**src/rtl/interrupt_controller.sv**
```systemverilog
// Multi-source interrupt front end: rising-edge capture into a pending register,
// mask filtering, fixed-priority arbitration and a single req/ack/EOI handshake.
module interrupt_controller #(
    parameter int NUM_SOURCES = 4,
    parameter int DATA_BITS   = 8,
    parameter int ID_BITS     = 2
) (
    input  logic                   clk,
    input  logic                   reset_n,
    input  logic [NUM_SOURCES-1:0] irq_src,
    input  logic                   mask_wr_en,
    input  logic [DATA_BITS-1:0]   mask_wr_data,
    input  logic                   eoi_wr_en,
    output logic                   int_req,
    input  logic                   int_ack,
    output logic [ID_BITS-1:0]     active_id,
    output logic                   active_valid,
    output logic [NUM_SOURCES-1:0] pending,
    output logic [NUM_SOURCES-1:0] mask
);

    typedef enum logic [1:0] {IDLE, REQ, SERVICE} state_t;

    state_t                 state;
    state_t                 state_next;
    logic [NUM_SOURCES-1:0] irq_prev;
    logic [NUM_SOURCES-1:0] edges;
    logic [NUM_SOURCES-1:0] eligible;
    logic [NUM_SOURCES-1:0] ack_clr;
    logic [ID_BITS-1:0]     winner;
    logic [ID_BITS-1:0]     id_next;

    generate
        if (DATA_BITS > NUM_SOURCES) begin : g_wide_data
            logic mask_data_unused;
            assign mask_data_unused = ^mask_wr_data[DATA_BITS-1:NUM_SOURCES];
        end
    endgenerate

    assign edges    = irq_src & ~irq_prev;
    assign eligible = pending & mask;

    // Scan from the top down so the lowest set index is the last one written.
    always_comb begin
        winner = '0;
        for (int i = NUM_SOURCES - 1; i >= 0; i--) begin
            if (eligible[i]) winner = ID_BITS'(i);
        end
    end

    always_comb begin
        state_next = state;
        id_next    = active_id;
        ack_clr    = '0;
        case (state)
            IDLE: begin
                if (eligible != '0) begin
                    state_next = REQ;
                    id_next    = winner;
                end
            end
            REQ: begin
                if (int_ack) begin
                    state_next = SERVICE;
                    for (int i = 0; i < NUM_SOURCES; i++) begin
                        if (active_id == ID_BITS'(i)) ack_clr[i] = 1'b1;
                    end
                end
            end
            SERVICE: begin
                if (eoi_wr_en) state_next = IDLE;
            end
            default: state_next = IDLE;
        endcase
    end

    always_ff @(posedge clk) begin
        if (!reset_n) state <= IDLE;
        else          state <= state_next;
    end

    // irq_prev resets high so a line already asserted at reset exit is not an event.
    always_ff @(posedge clk) begin
        if (!reset_n) begin
            irq_prev     <= '1;
            pending      <= '0;
            mask         <= '0;
            active_id    <= '0;
            int_req      <= 1'b0;
            active_valid <= 1'b0;
        end else begin
            irq_prev     <= irq_src;
            pending      <= (pending & ~ack_clr) | edges;
            if (mask_wr_en) mask <= mask_wr_data[NUM_SOURCES-1:0];
            active_id    <= id_next;
            int_req      <= (state_next == REQ);
            active_valid <= (state_next == SERVICE);
        end
    end

endmodule

```
**config.mk**
```make
export PLATFORM = ihp-sg13g2
export DESIGN_NAME = interrupt_controller
export DESIGN_NICKNAME = d
export VERILOG_FILES = /design/src/rtl/interrupt_controller.sv
export SDC_FILE = /design/constraint.sdc
export NUM_CORES = 1
export LEC_CHECK = 0
export BUFFER_PORTS_ARGS = -buffer_cell sg13g2_buf_4
export CORE_UTILIZATION = 33
export CTS_BUF_LIST = sg13g2_buf_8 sg13g2_buf_16
export DETAILED_ROUTE_END_ITERATION = 8
export HOLD_SLACK_MARGIN = 0.08
export PLACE_DENSITY = 0.64
export SLEW_MARGIN = 25
export SYNTH_ARGS = -nofsm -noshare
export SYNTH_HDL_FRONTEND = slang
export SYNTH_SLANG_ARGS = --single-unit
```
**constraint.sdc**
```tcl
create_clock -name clk -period 1.8 [get_ports clk]
set_input_delay 0.18 -clock clk [delete_from_list [all_inputs] [get_ports clk]]
set_output_delay 0.18 -clock clk [all_outputs]
set_load 0.1 [all_outputs]
```
## Word-level counts from Yosys, hierarchy flattened

Cells that the tools add are included.

| storage, ports and cells | value |
|---|---|
| flip-flop bits (word level) | 18 |
| input port bits | 17 |
| word-level logic and storage cells | 38 |

| cells by class | value |
|---|---|
| equality and inequality tests | 7 |
| multiplexer cells | 14 |
| bitwise gates (word level) | 6 |
| reductions and logical operators | 4 |

Operator list:

| cell | count |
|---|---|
| $mux W2 | 7 |
| $and A4 B4 Y4 | 3 |
| $eq A2 B2 Y1 const B | 4 |
| $mux W4 | 2 |
| $not A4 Y4 | 2 |
| $eq A2 B1 Y1 const B | 3 |
| $pmux W2 S3 | 1 |
| $logic_not A2 Y1 | 2 |
| $mux W1 | 4 |
| $or A4 B4 Y4 | 1 |
| $reduce_bool A4 Y1 | 1 |
| $reduce_and A2 Y1 | 1 |

## Logic depth before layout (Yosys ltp)

Gate-level depths: netlist of run 1.

| depth | value |
|---|---|
| depth after elaboration | 7 |
| depth in mapped cells | 4 |
| depth with buffers taken out | 3 |

## Worst setup path before layout of run 1

OpenSTA, ideal clock, no wires.

| timing | value |
|---|---|
| kind | flip-flop to flip-flop |
| start | register state[0] |
| end | register active_id[0] |
| library setup time | 0.139 ns |
| arrival | 0.928 ns |
| data required time | 1.661 ns |
| slack | 0.733 ns |
| stages on the path, launching flop included | 5 |
| path buffers | 1 |
| cells stage by stage | dfrbpq_1 > or2_1 > buf_4 > o21ai_1 > a221oi_1 |

| on the way | value |
|---|---|
| cells in the longest elaborated chain, start to end | 2 |

Ends and longest elaborated chain:

| item | RTL line | source |
|---|---|---|
| from (decl) | 24 | `state_t state;` |
| from (signal assigned) | 79 | `else state <= state_next;` |
| $logic_not A2 Y1 | 55 | `case (state)` |
| $reduce_and A2 Y1 (no source line) | n/a |  |
| to (signal assigned) | 95 | `active_id <= id_next;` |
| to (decl) | 16 | `output logic [ID_BITS-1:0] active_id,` |

Every way passes these cells.
A chain may end at the register's enable or synchronous reset.

## Worst setup path after layout of run 1

| timing | value |
|---|---|
| start | register state[0] |
| end | register pending[2] |

| on the way | value |
|---|---|
| cells in the longest elaborated chain, start to end | 5 |

Ends and longest elaborated chain:

| item | RTL line | source |
|---|---|---|
| $eq A2 B1 Y1 | 55 |  |
| $mux W4 | 55 |  |
| $not A4 Y4 | 93 | `pending <= (pending & ~ack_clr) \| edges;` |
| $and A4 B4 Y4 | 93 |  |
| $or A4 B4 Y4 | 93 |  |
| to (signal assigned) | 93 |  |
| to (decl) | 18 | `output logic [NUM_SOURCES-1:0] pending,` |

Every way passes these cells.

==> results.rst, run 1 <==
.. list-table::
   :header-rows: 1

   * - Metric
     - Value
   * - Wire length of the first global-routing pass
     - between 3000 and 4000 um
   * - Number of distinct library cells after synthesis
     - 18
   * - Compound-Gate Fraction of Synth Area
     - between 10 and 15%
   * - Synth-to-layout area growth
     - 42.6%
   * - Switching Fraction
     - around 18%
   * - Final period util
     - 45.2%
   * - Worst slew margin relative to its limit
     - 91.6%
   * - Post-synthesis register bit count
     - 16
   * - Average via count per standard cell
     - 5.01
   * - Share of synthesized cell area in and, or, nand and nor gates
     - 22.5%
   * - Avg Synthesized Cell Area
     - 17.6 um^2
   * - Clock slew seen by the registers of the worst setup and hold paths
     - 0.02 ns
   * - Biggest area contributors in the synthesized netlist
     - sg13g2_dfrbpq_1 60%, sg13g2_nand2b_1 6.2%, sg13g2_o21ai_1 5.5%
   * - Initial antenna violation count
     - 0
   * - Fin. Hold Viols
     - 0
   * - Share of the synthesized area in the top cell type
     - 59.5%
   * - CTS Buf Count
     - 5
   * - FMAX
     - around 1.2 GHz
   * - Internal power
     - 0.000734 W
   * - Post-CTS Resized
     - 0
   * - Mux share of post-synthesis cell area
     - 0%
   * - Maximum fanout encountered on the critical timing path
     - 5
   * - Share of power burned in combinational logic
     - 11.0%
   * - I/O pin count
     - 29
   * - Share of post-route cells with drive strength above 1
     - 24.6%
   * - Final antenna diode count
     - 0
   * - Xor and xnor fraction of the mapped netlist area
     - 0%
   * - Critical Path AT
     - between 0.8 and 0.9 ns
   * - Cell-by-cell trace of the critical path
     - nand3b_1 > nor4_1 > nor2_1
   * - Required time at the endpoint of the critical path
     - about 1.8 ns
   * - Gr ovfl total
     - 0
   * - Routed vias
     - about 600
   * - Maximum cell stage delay along the critical path
     - 0.22 ns
   * - Clock tree from TritonCTS
     - built
   * - Hold slack final
     - approximately 0.2 ns
   * - Min-Delay Startpoint
     - irq_src[0]
   * - Number of nets in the final layout
     - 137
   * - Synth Instances
     - 75
   * - Clock sinks
     - 16
   * - Initial DRT Pass Iterations
     - 2
   * - Worst Tran Pin Value
     - 0.211 ns
   * - Maximum resistive drop on vdd
     - ~5500 uV
   * - Minimum period implied by the final worst setup slack
     - 0.814 ns
   * - Library cell used as clock root buffer
     - sg13g2_buf_8
   * - ANT nets after route
     - 0
   * - Pins over their fanout limit
     - 0
   * - Final setup TNS
     - 0 ns
   * - Effective utilization at floorplan
     - 34.6%
   * - Die Ht
     - 98.2 um
   * - FF-to-FF End
     - pending[2]
   * - Reg-to-reg startpoint
     - state[0]
   * - Via count of the first global-routing pass
     - between 600 and 700
   * - Sequential share of power
     - 56.1%
   * - Power density of the placed cells
     - 478 nW/um^2
   * - Overall die area
     - 9640 um^2
   * - Final setup viols
     - 0
   * - Post-detailed-placement half-perimeter wirelength
     - 2000 um
   * - Number of buffers added for setup after CTS
     - 0
   * - Mapped Area
     - 1320 um^2
   * - Sw Pwr
     - 0.000163 W
   * - Clock share of power
     - 32.9%
   * - Total count of max-transition violations in the final report
     - 0
   * - Pin count of the biggest net entering global routing
     - 9
   * - Total Routed Length
     - 2450 um
   * - Unrepaired setup endpoints after global routing
     - false
   * - Count of standard-cell rows
     - 16
   * - Hold-critical path endpoint
     - irq_prev[0]
   * - Clock tree skew after final layout
     - 0.00153 ns
   * - Number of buffers inserted for hold repair after clock tree synthesis
     - 0
   * - Routed len/inst
     - 20.7 um
   * - Total power consumption of the routed design
     - 0.000898 W
   * - Leakage power total
     - 132 nW
   * - Max stage delay cell, worst path
     - sg13g2_nand3b_1
   * - Share of synthesized area occupied by flip-flops and latches
     - 59.5%
   * - Run status
     - finished, final reports clean
   * - Yosys synthesis warning count
     - 1
   * - GR Util All Layers
     - 4.05%
   * - Final weighted congestion in routability-driven placement
     - 0.508
   * - Die X-Extent
     - 98.2 um
   * - Number of max-cap violations
     - 0
   * - Library cell with the largest summed area after synthesis
     - sg13g2_dfrbpq_1
   * - Port-buffer cells
     - 24
   * - DRC viols
     - 0
   * - Skew-Pair Late Insertion Delay
     - 0.14 ns
   * - Tap Cells
     - 0
   * - Setup crit end kind
     - flip-flop
   * - Largest family of logic cells by synthesized area
     - simple AND/OR/NAND/NOR gates
   * - Startpoint type of the worst setup path
     - flip-flop
   * - Std-Cell Core Area
     - about 3800 um^2
   * - Count of cells along the worst hold path
     - 2
   * - Hold WC Path Type
     - input pin to flip-flop
   * - R2r setup slk
     - 0.99 ns
   * - Worst r2r path cells
     - 3
   * - Detailed router's first-iteration violation count
     - 20
   * - Worst setup path category
     - flip-flop to flip-flop
   * - Number of buffers between clock root and the deepest sink
     - 2
   * - H-tree depth
     - 2
==> cells in the mapped netlist <==
master,number
sg13g2_buf_4,1
sg13g2_inv_1,3
sg13g2_nor2_1,5
sg13g2_a22oi_1,2
sg13g2_or2_1,1
sg13g2_a21oi_1,5
sg13g2_buf_1,1
sg13g2_tiehi,1
sg13g2_nor2b_1,5
sg13g2_nand3b_1,1
sg13g2_a21o_1,3
sg13g2_nor4_1,4
sg13g2_dfrbpq_1,16
sg13g2_a221oi_1,1
sg13g2_o21ai_1,8
sg13g2_and2_1,1
sg13g2_nand2_1,8
sg13g2_nand2b_1,9
==> critical path, delay by kind of cell (launching register included) <==
| kind | cells | cell delay [ns] |
|---|---|---|
| DFF | 1 | 0.21 |
| and+or+nand+nor | 3 | 0.48 |
==> cell usage in the layout, fill, tap and decap left out, types with 3 or more instances in the layout <==
cell type	n
sg13g2_a21oi_1	5
sg13g2_buf_8	5
sg13g2_a21o_1	3
sg13g2_nand2_1	8
sg13g2_tiehi	16
sg13g2_inv_1	3
sg13g2_nor4_1	4
sg13g2_nand2b_1	9
sg13g2_o21ai_1	8
sg13g2_buf_4	24
sg13g2_dfrbpq_1	16
sg13g2_nor2b_1	5
sg13g2_nor2_1	5
==> layer usage <==
layer | routed length [um] | up-vias | GRT usage, % | part of all wire (%)
Metal1 | - | 344 | - | -
Metal3 | 1140 | 2 | 6.58 | 47
Metal5 | 0 | - | 0 | 0
Metal4 | 3 | 0 | 0 | 0.12
Metal2 | 1310 | 245 | 10.1 | 53
==> metrics by stage <==
step | cells | worst slack, ns | utilization (%) | instance area, um^2
2_1_floorplan | 90 | 0.733 | - | 1430
3_3_place_gp | 113 | 0.970 | 46.3 | 1760
3_5_place_dp | 113 | 0.961 | 46.3 | 1760
4_1_cts | 118 | 0.965 | 49.4 | 1880
5_1_grt | 118 | 0.864 | 49.4 | 1880
6_report | 118 | 0.986 | 49.4 | 1880
==> power by group through the flow <==
stage	Sequential (W)	Clock [W]	Combinational [W]
after CTS	0.000504	0.000304	0.0000989
after floorplan	0.000544	0	0.0000254
after detailed placement	0.000507	0	0.0000987
after global routing	0.000505	0.000320	0.000105
after global placement	0.000507	0	0.0000976
final	0.000503	0.000296	0.0000987
==> cell type report <==
cell class / instances / area, um^2
tie cells: 16 / 116
multi-input cells: 53 / 488
fillers: 230 / 1930
inverters: 3 / 16.3
flip-flops and latches: 16 / 784
clock buffers: 5 / 118
repair buffers: 25 / 356
==> registers in the layout, indices dropped and copies added, names as in the netlist <==
name	count
active_id	2
mask	4
irq_prev	4
pending	4
state	2
==> how the worst max path moves through the flow <==
stage / start / end / cells after the start
floorplan: state[0] / active_id[0] / 4
global placement: int_ack / pending[3] / 4
detailed placement: int_ack / pending[2] / 4
CTS: state[1] / pending[2] / 3
global route: state[1] / pending[1] / 3
finish: state[0] / pending[2] / 3
==> cells by family (layout without fill, tap and decap cells) <==
logic type	Yosys count	in the layout
compound gates	19	19
buf+inv	5	33
flops	16	16
other cells	1	16
simple gates	34	34
Power figures use the tool's default switching activity.
==> inputs of run 2 (changes only) <==
ABC_AREA = 1   (was unset)
clock period = 0.8 ns   (was 1.8 ns; I/O delays follow)
==> results.rst, run 2 <==
.. list-table::
   :header-rows: 1

   * - Metric
     - Value
   * - ANT nets after route
     - 0
   * - Maximum cell stage delay along the critical path
     - about 0.20 ns
   * - Commonest non-fill, non-tap cells in the layout
     - 24 x sg13g2_buf_4, 16 x sg13g2_tiehi, 12 x sg13g2_dfrbpq_2, 11 x sg13g2_nand2_1, 11 x sg13g2_a21oi_1
   * - Gr ovfl total
     - 0
   * - Min-Delay Startpoint
     - mask_wr_data[3]
   * - Hold-critical path endpoint
     - mask[3]
   * - Clock tree skew after final layout
     - 0.00103 ns
   * - Clock sinks
     - 16
   * - Total power consumption of the routed design
     - 0.00209 W
   * - Routed len/inst
     - 19.2 um
   * - Reg-to-reg startpoint
     - state[0]
   * - Switching Fraction
     - a little under 20%
   * - Std-Cell Core Area
     - 3830 um^2
   * - GR Util All Layers
     - 4.01%
   * - Share of the synthesized area in the top cell type
     - 58.4%
   * - Internal power
     - 0.00168 W
   * - Clock tree from TritonCTS
     - built
   * - Required time at the endpoint of the critical path
     - 0.81 ns
   * - Count of standard-cell rows
     - 16
   * - Average via count per standard cell
     - approximately 4.8
   * - Synth-to-layout area growth
     - 45.1%
   * - R2r setup slk
     - 0.1 ns
   * - Fill cells
     - 225
   * - Share of synthesized area occupied by flip-flops and latches
     - roughly three fifths
   * - Die Ht
     - 98.8 um
   * - Total Routed Length
     - 2400 um
   * - Post-detailed-placement half-perimeter wirelength
     - just under 2000 um
   * - Cell-by-cell trace of the critical path
     - inv_4 > nor2_2 > nand4_1 > nand2_1 > a21oi_1
   * - Final weighted congestion in routability-driven placement
     - 0.489
   * - Tap Cells
     - 0
   * - Biggest area contributors in the synthesized netlist
     - sg13g2_dfrbpq_1 58%, sg13g2_nand2_1 7.6%, sg13g2_a21oi_1 7.4%
   * - Number of buffers between clock root and the deepest sink
     - 2
   * - Post-synthesis register bit count
     - 16
   * - Number of distinct library cells after synthesis
     - 16
   * - Critical Path AT
     - 0.72 ns
   * - Wire length of the first global-routing pass
     - 3930 um
   * - Pins over their fanout limit
     - 0
   * - Initial antenna violation count
     - 0
   * - Port-buffer cells
     - 24
   * - Worst r2r path cells
     - 5
   * - Final antenna diode count
     - 0
   * - Maximum resistive drop on vdd
     - 26,000 uV
   * - Family with the most delay on the worst path
     - simple AND/OR/NAND/NOR gates
   * - Overall die area
     - 9760 um^2
   * - Avg Synthesized Cell Area
     - between 15 and 20 um^2
   * - FMAX
     - 1.42 GHz
   * - Share of power burned in combinational logic
     - between 10% and 20%
   * - Most frequently used flop master after synthesis
     - sg13g2_dfrbpq_1
   * - Skew-Pair Late Insertion Delay
     - 0.14 ns
   * - Number of buffers inserted for hold repair after clock tree synthesis
     - 0
   * - Effective utilization at floorplan
     - 35.0%
   * - Final period util
     - 87.7%
   * - DRC viols
     - 0
   * - Cell with the most instances after synthesis
     - sg13g2_dfrbpq_1
   * - Mapped Area
     - 1340 um^2
   * - Clock share of power
     - 32.1%
   * - Post-CTS Resized
     - 0
   * - Sw Pwr
     - 0.000411 W
   * - Die X-Extent
     - roughly 99 um
   * - Power density of the placed cells
     - between 1000 and 1500 nW/um^2
   * - Maximum fanout encountered on the critical timing path
     - 6
   * - Pin count of the biggest net entering global routing
     - 9
   * - Final setup viols
     - 0
   * - Worst slew margin relative to its limit
     - 95.1%
   * - Minimum period implied by the final worst setup slack
     - 0.702 ns
   * - Startpoint type of the worst setup path
     - flip-flop
   * - Worst Setup Slack post-DPL
     - between 0.09 and 0.1 ns
   * - Max stage delay cell, worst path
     - sg13g2_dfrbpq_2
   * - I/O pin count
     - 29
   * - Regs by FF count
     - irq_prev (4), mask (4), pending (4)
   * - FF-to-FF End
     - pending[0]
   * - List of most frequent post-synthesis cells
     - 16 x sg13g2_dfrbpq_1, 14 x sg13g2_nand2_1, 11 x sg13g2_a21oi_1, 9 x sg13g2_inv_1, 8 x sg13g2_nand2b_1
   * - Most frequent standard cell in the layout excluding fill and tap cells
     - sg13g2_buf_4
   * - Clock slew seen by the registers of the worst setup and hold paths
     - 0.02 ns
   * - Initial DRT Pass Iterations
     - 4
   * - CTS Buf Count
     - 5
   * - Worst setup path category
     - flip-flop to flip-flop
   * - Unrepaired setup endpoints after global routing
     - false
   * - Share of post-route cells with drive strength above 1
     - between 40% and 50%
   * - Final Worst Setup Slack
     - 0.0982 ns
   * - Synth Instances
     - 81
   * - Worst Tran Pin Value
     - roughly 0.12 ns
   * - Routed vias
     - 603
   * - Setup crit end kind
     - flip-flop
   * - Fin. Hold Viols
     - 0
   * - Library cell used as clock root buffer
     - sg13g2_buf_8
   * - Count of cells along the worst hold path
     - 3
   * - Leakage power total
     - 131 nW
   * - Hold WC Path Type
     - input pin to flip-flop
   * - Via count of the first global-routing pass
     - about 650
   * - Total count of max-transition violations in the final report
     - 0
   * - Library cell with the largest summed area after synthesis
     - sg13g2_dfrbpq_1
   * - Sequential share of power
     - 55.2%
   * - Detailed router's first-iteration violation count
     - 41
   * - H-tree depth
     - 2
   * - Number of buffers added for setup after CTS
     - 0
   * - Yosys synthesis warning count
     - 1
   * - Run status
     - finished, final reports clean
   * - Number of nets in the final layout
     - 144
   * - Number of max-cap violations
     - 0
   * - Combined buffer and inverter count along the critical path
     - 1
run 2: cell types whose count changed after synthesis, sizes merged, moves of 2 or more:
| cell | before | now |
|---|---|---|
| a21oi | 5 | 11 |
| nand4 | 0 | 4 |
| o21ai | 8 | 4 |
| a22oi | 2 | 0 |
| nand2 | 8 | 20 |
| nor2b | 5 | 1 |
| a21o | 3 | 0 |
| nor2 | 5 | 3 |
| inv | 3 | 10 |
| nor4 | 4 | 0 |
run 2: worst min-delay path, stage by stage:
cell and delay [ns]:
sg13g2_buf_4 0.06, sg13g2_inv_1 0.03, sg13g2_a21oi_1 0.05
run 2: worst max-delay path by stage:
stage	cells past startpoint	startpoint	to	slack, ns
2_1_floorplan	7	pending[3]	active_id[0]	-0.006
3_3_place_gp	5	state[0]	pending[2]	0.09
5_1_grt	5	state[0]	pending[2]	0.03
3_5_place_dp	5	state[0]	pending[0]	0.09
6_report	5	state[0]	pending[0]	0.1
4_1_cts	5	state[0]	pending[0]	0.09
run 2: per-layer routing:
| layer | vias up | part of all wire, % | wire [um] | global-route usage [%] |
|---|---|---|---|---|
| Metal1 | 348 | - | - | - |
| Metal2 | 250 | 57 | 1360 | 10.6 |
| Metal3 | 5 | 43 | 1020 | 6.01 |
| Metal4 | 0 | 0.67 | 16 | 0 |
| Metal5 | - | 0 | 0 | 0 |
run 2: power by group through the flow:
stage	Sequential [W]	Clock (W)	Combinational, W
floorplan	0.00127	0	0.0000656
global placement	0.00116	0	0.000266
detailed placement	0.00116	0	0.000268
CTS	0.00115	0.000686	0.000268
global route	0.00116	0.000725	0.000284
finish	0.00115	0.000671	0.000267
run 2: logic make-up after synthesis:
kind of cell | synth area share (%)
AND/OR/NAND/NOR | 25.8
flip-flops | 58.4
AO/OA/AOI/OAI | 10.1
buffers and inverters | 5.14
other | 0.541
run 2: cell type report:
class                      instances  area, um^2  share of cell area, %
inverter                          10        59.9                   3.07
tie                               16         116                   5.96
multi-input combinational         53         494                   25.3
clock buffer                       5         118                   6.05
timing repair buffer              25         356                   18.2
sequential                        16         806                   41.3
run 2: through the flow:
step	area [um^2]	std cells	TNS, ns	utilization, %	hold WS (ns)
floorplan	1480	96	-0.0190	-	0.152
global route	1950	125	0	50.9	0.101
CTS	1950	125	0	50.9	0.102
global placement	1830	120	0	47.8	0.244
finish	1950	125	0	50.9	0.106
detailed placement	1830	120	0	47.8	0.247
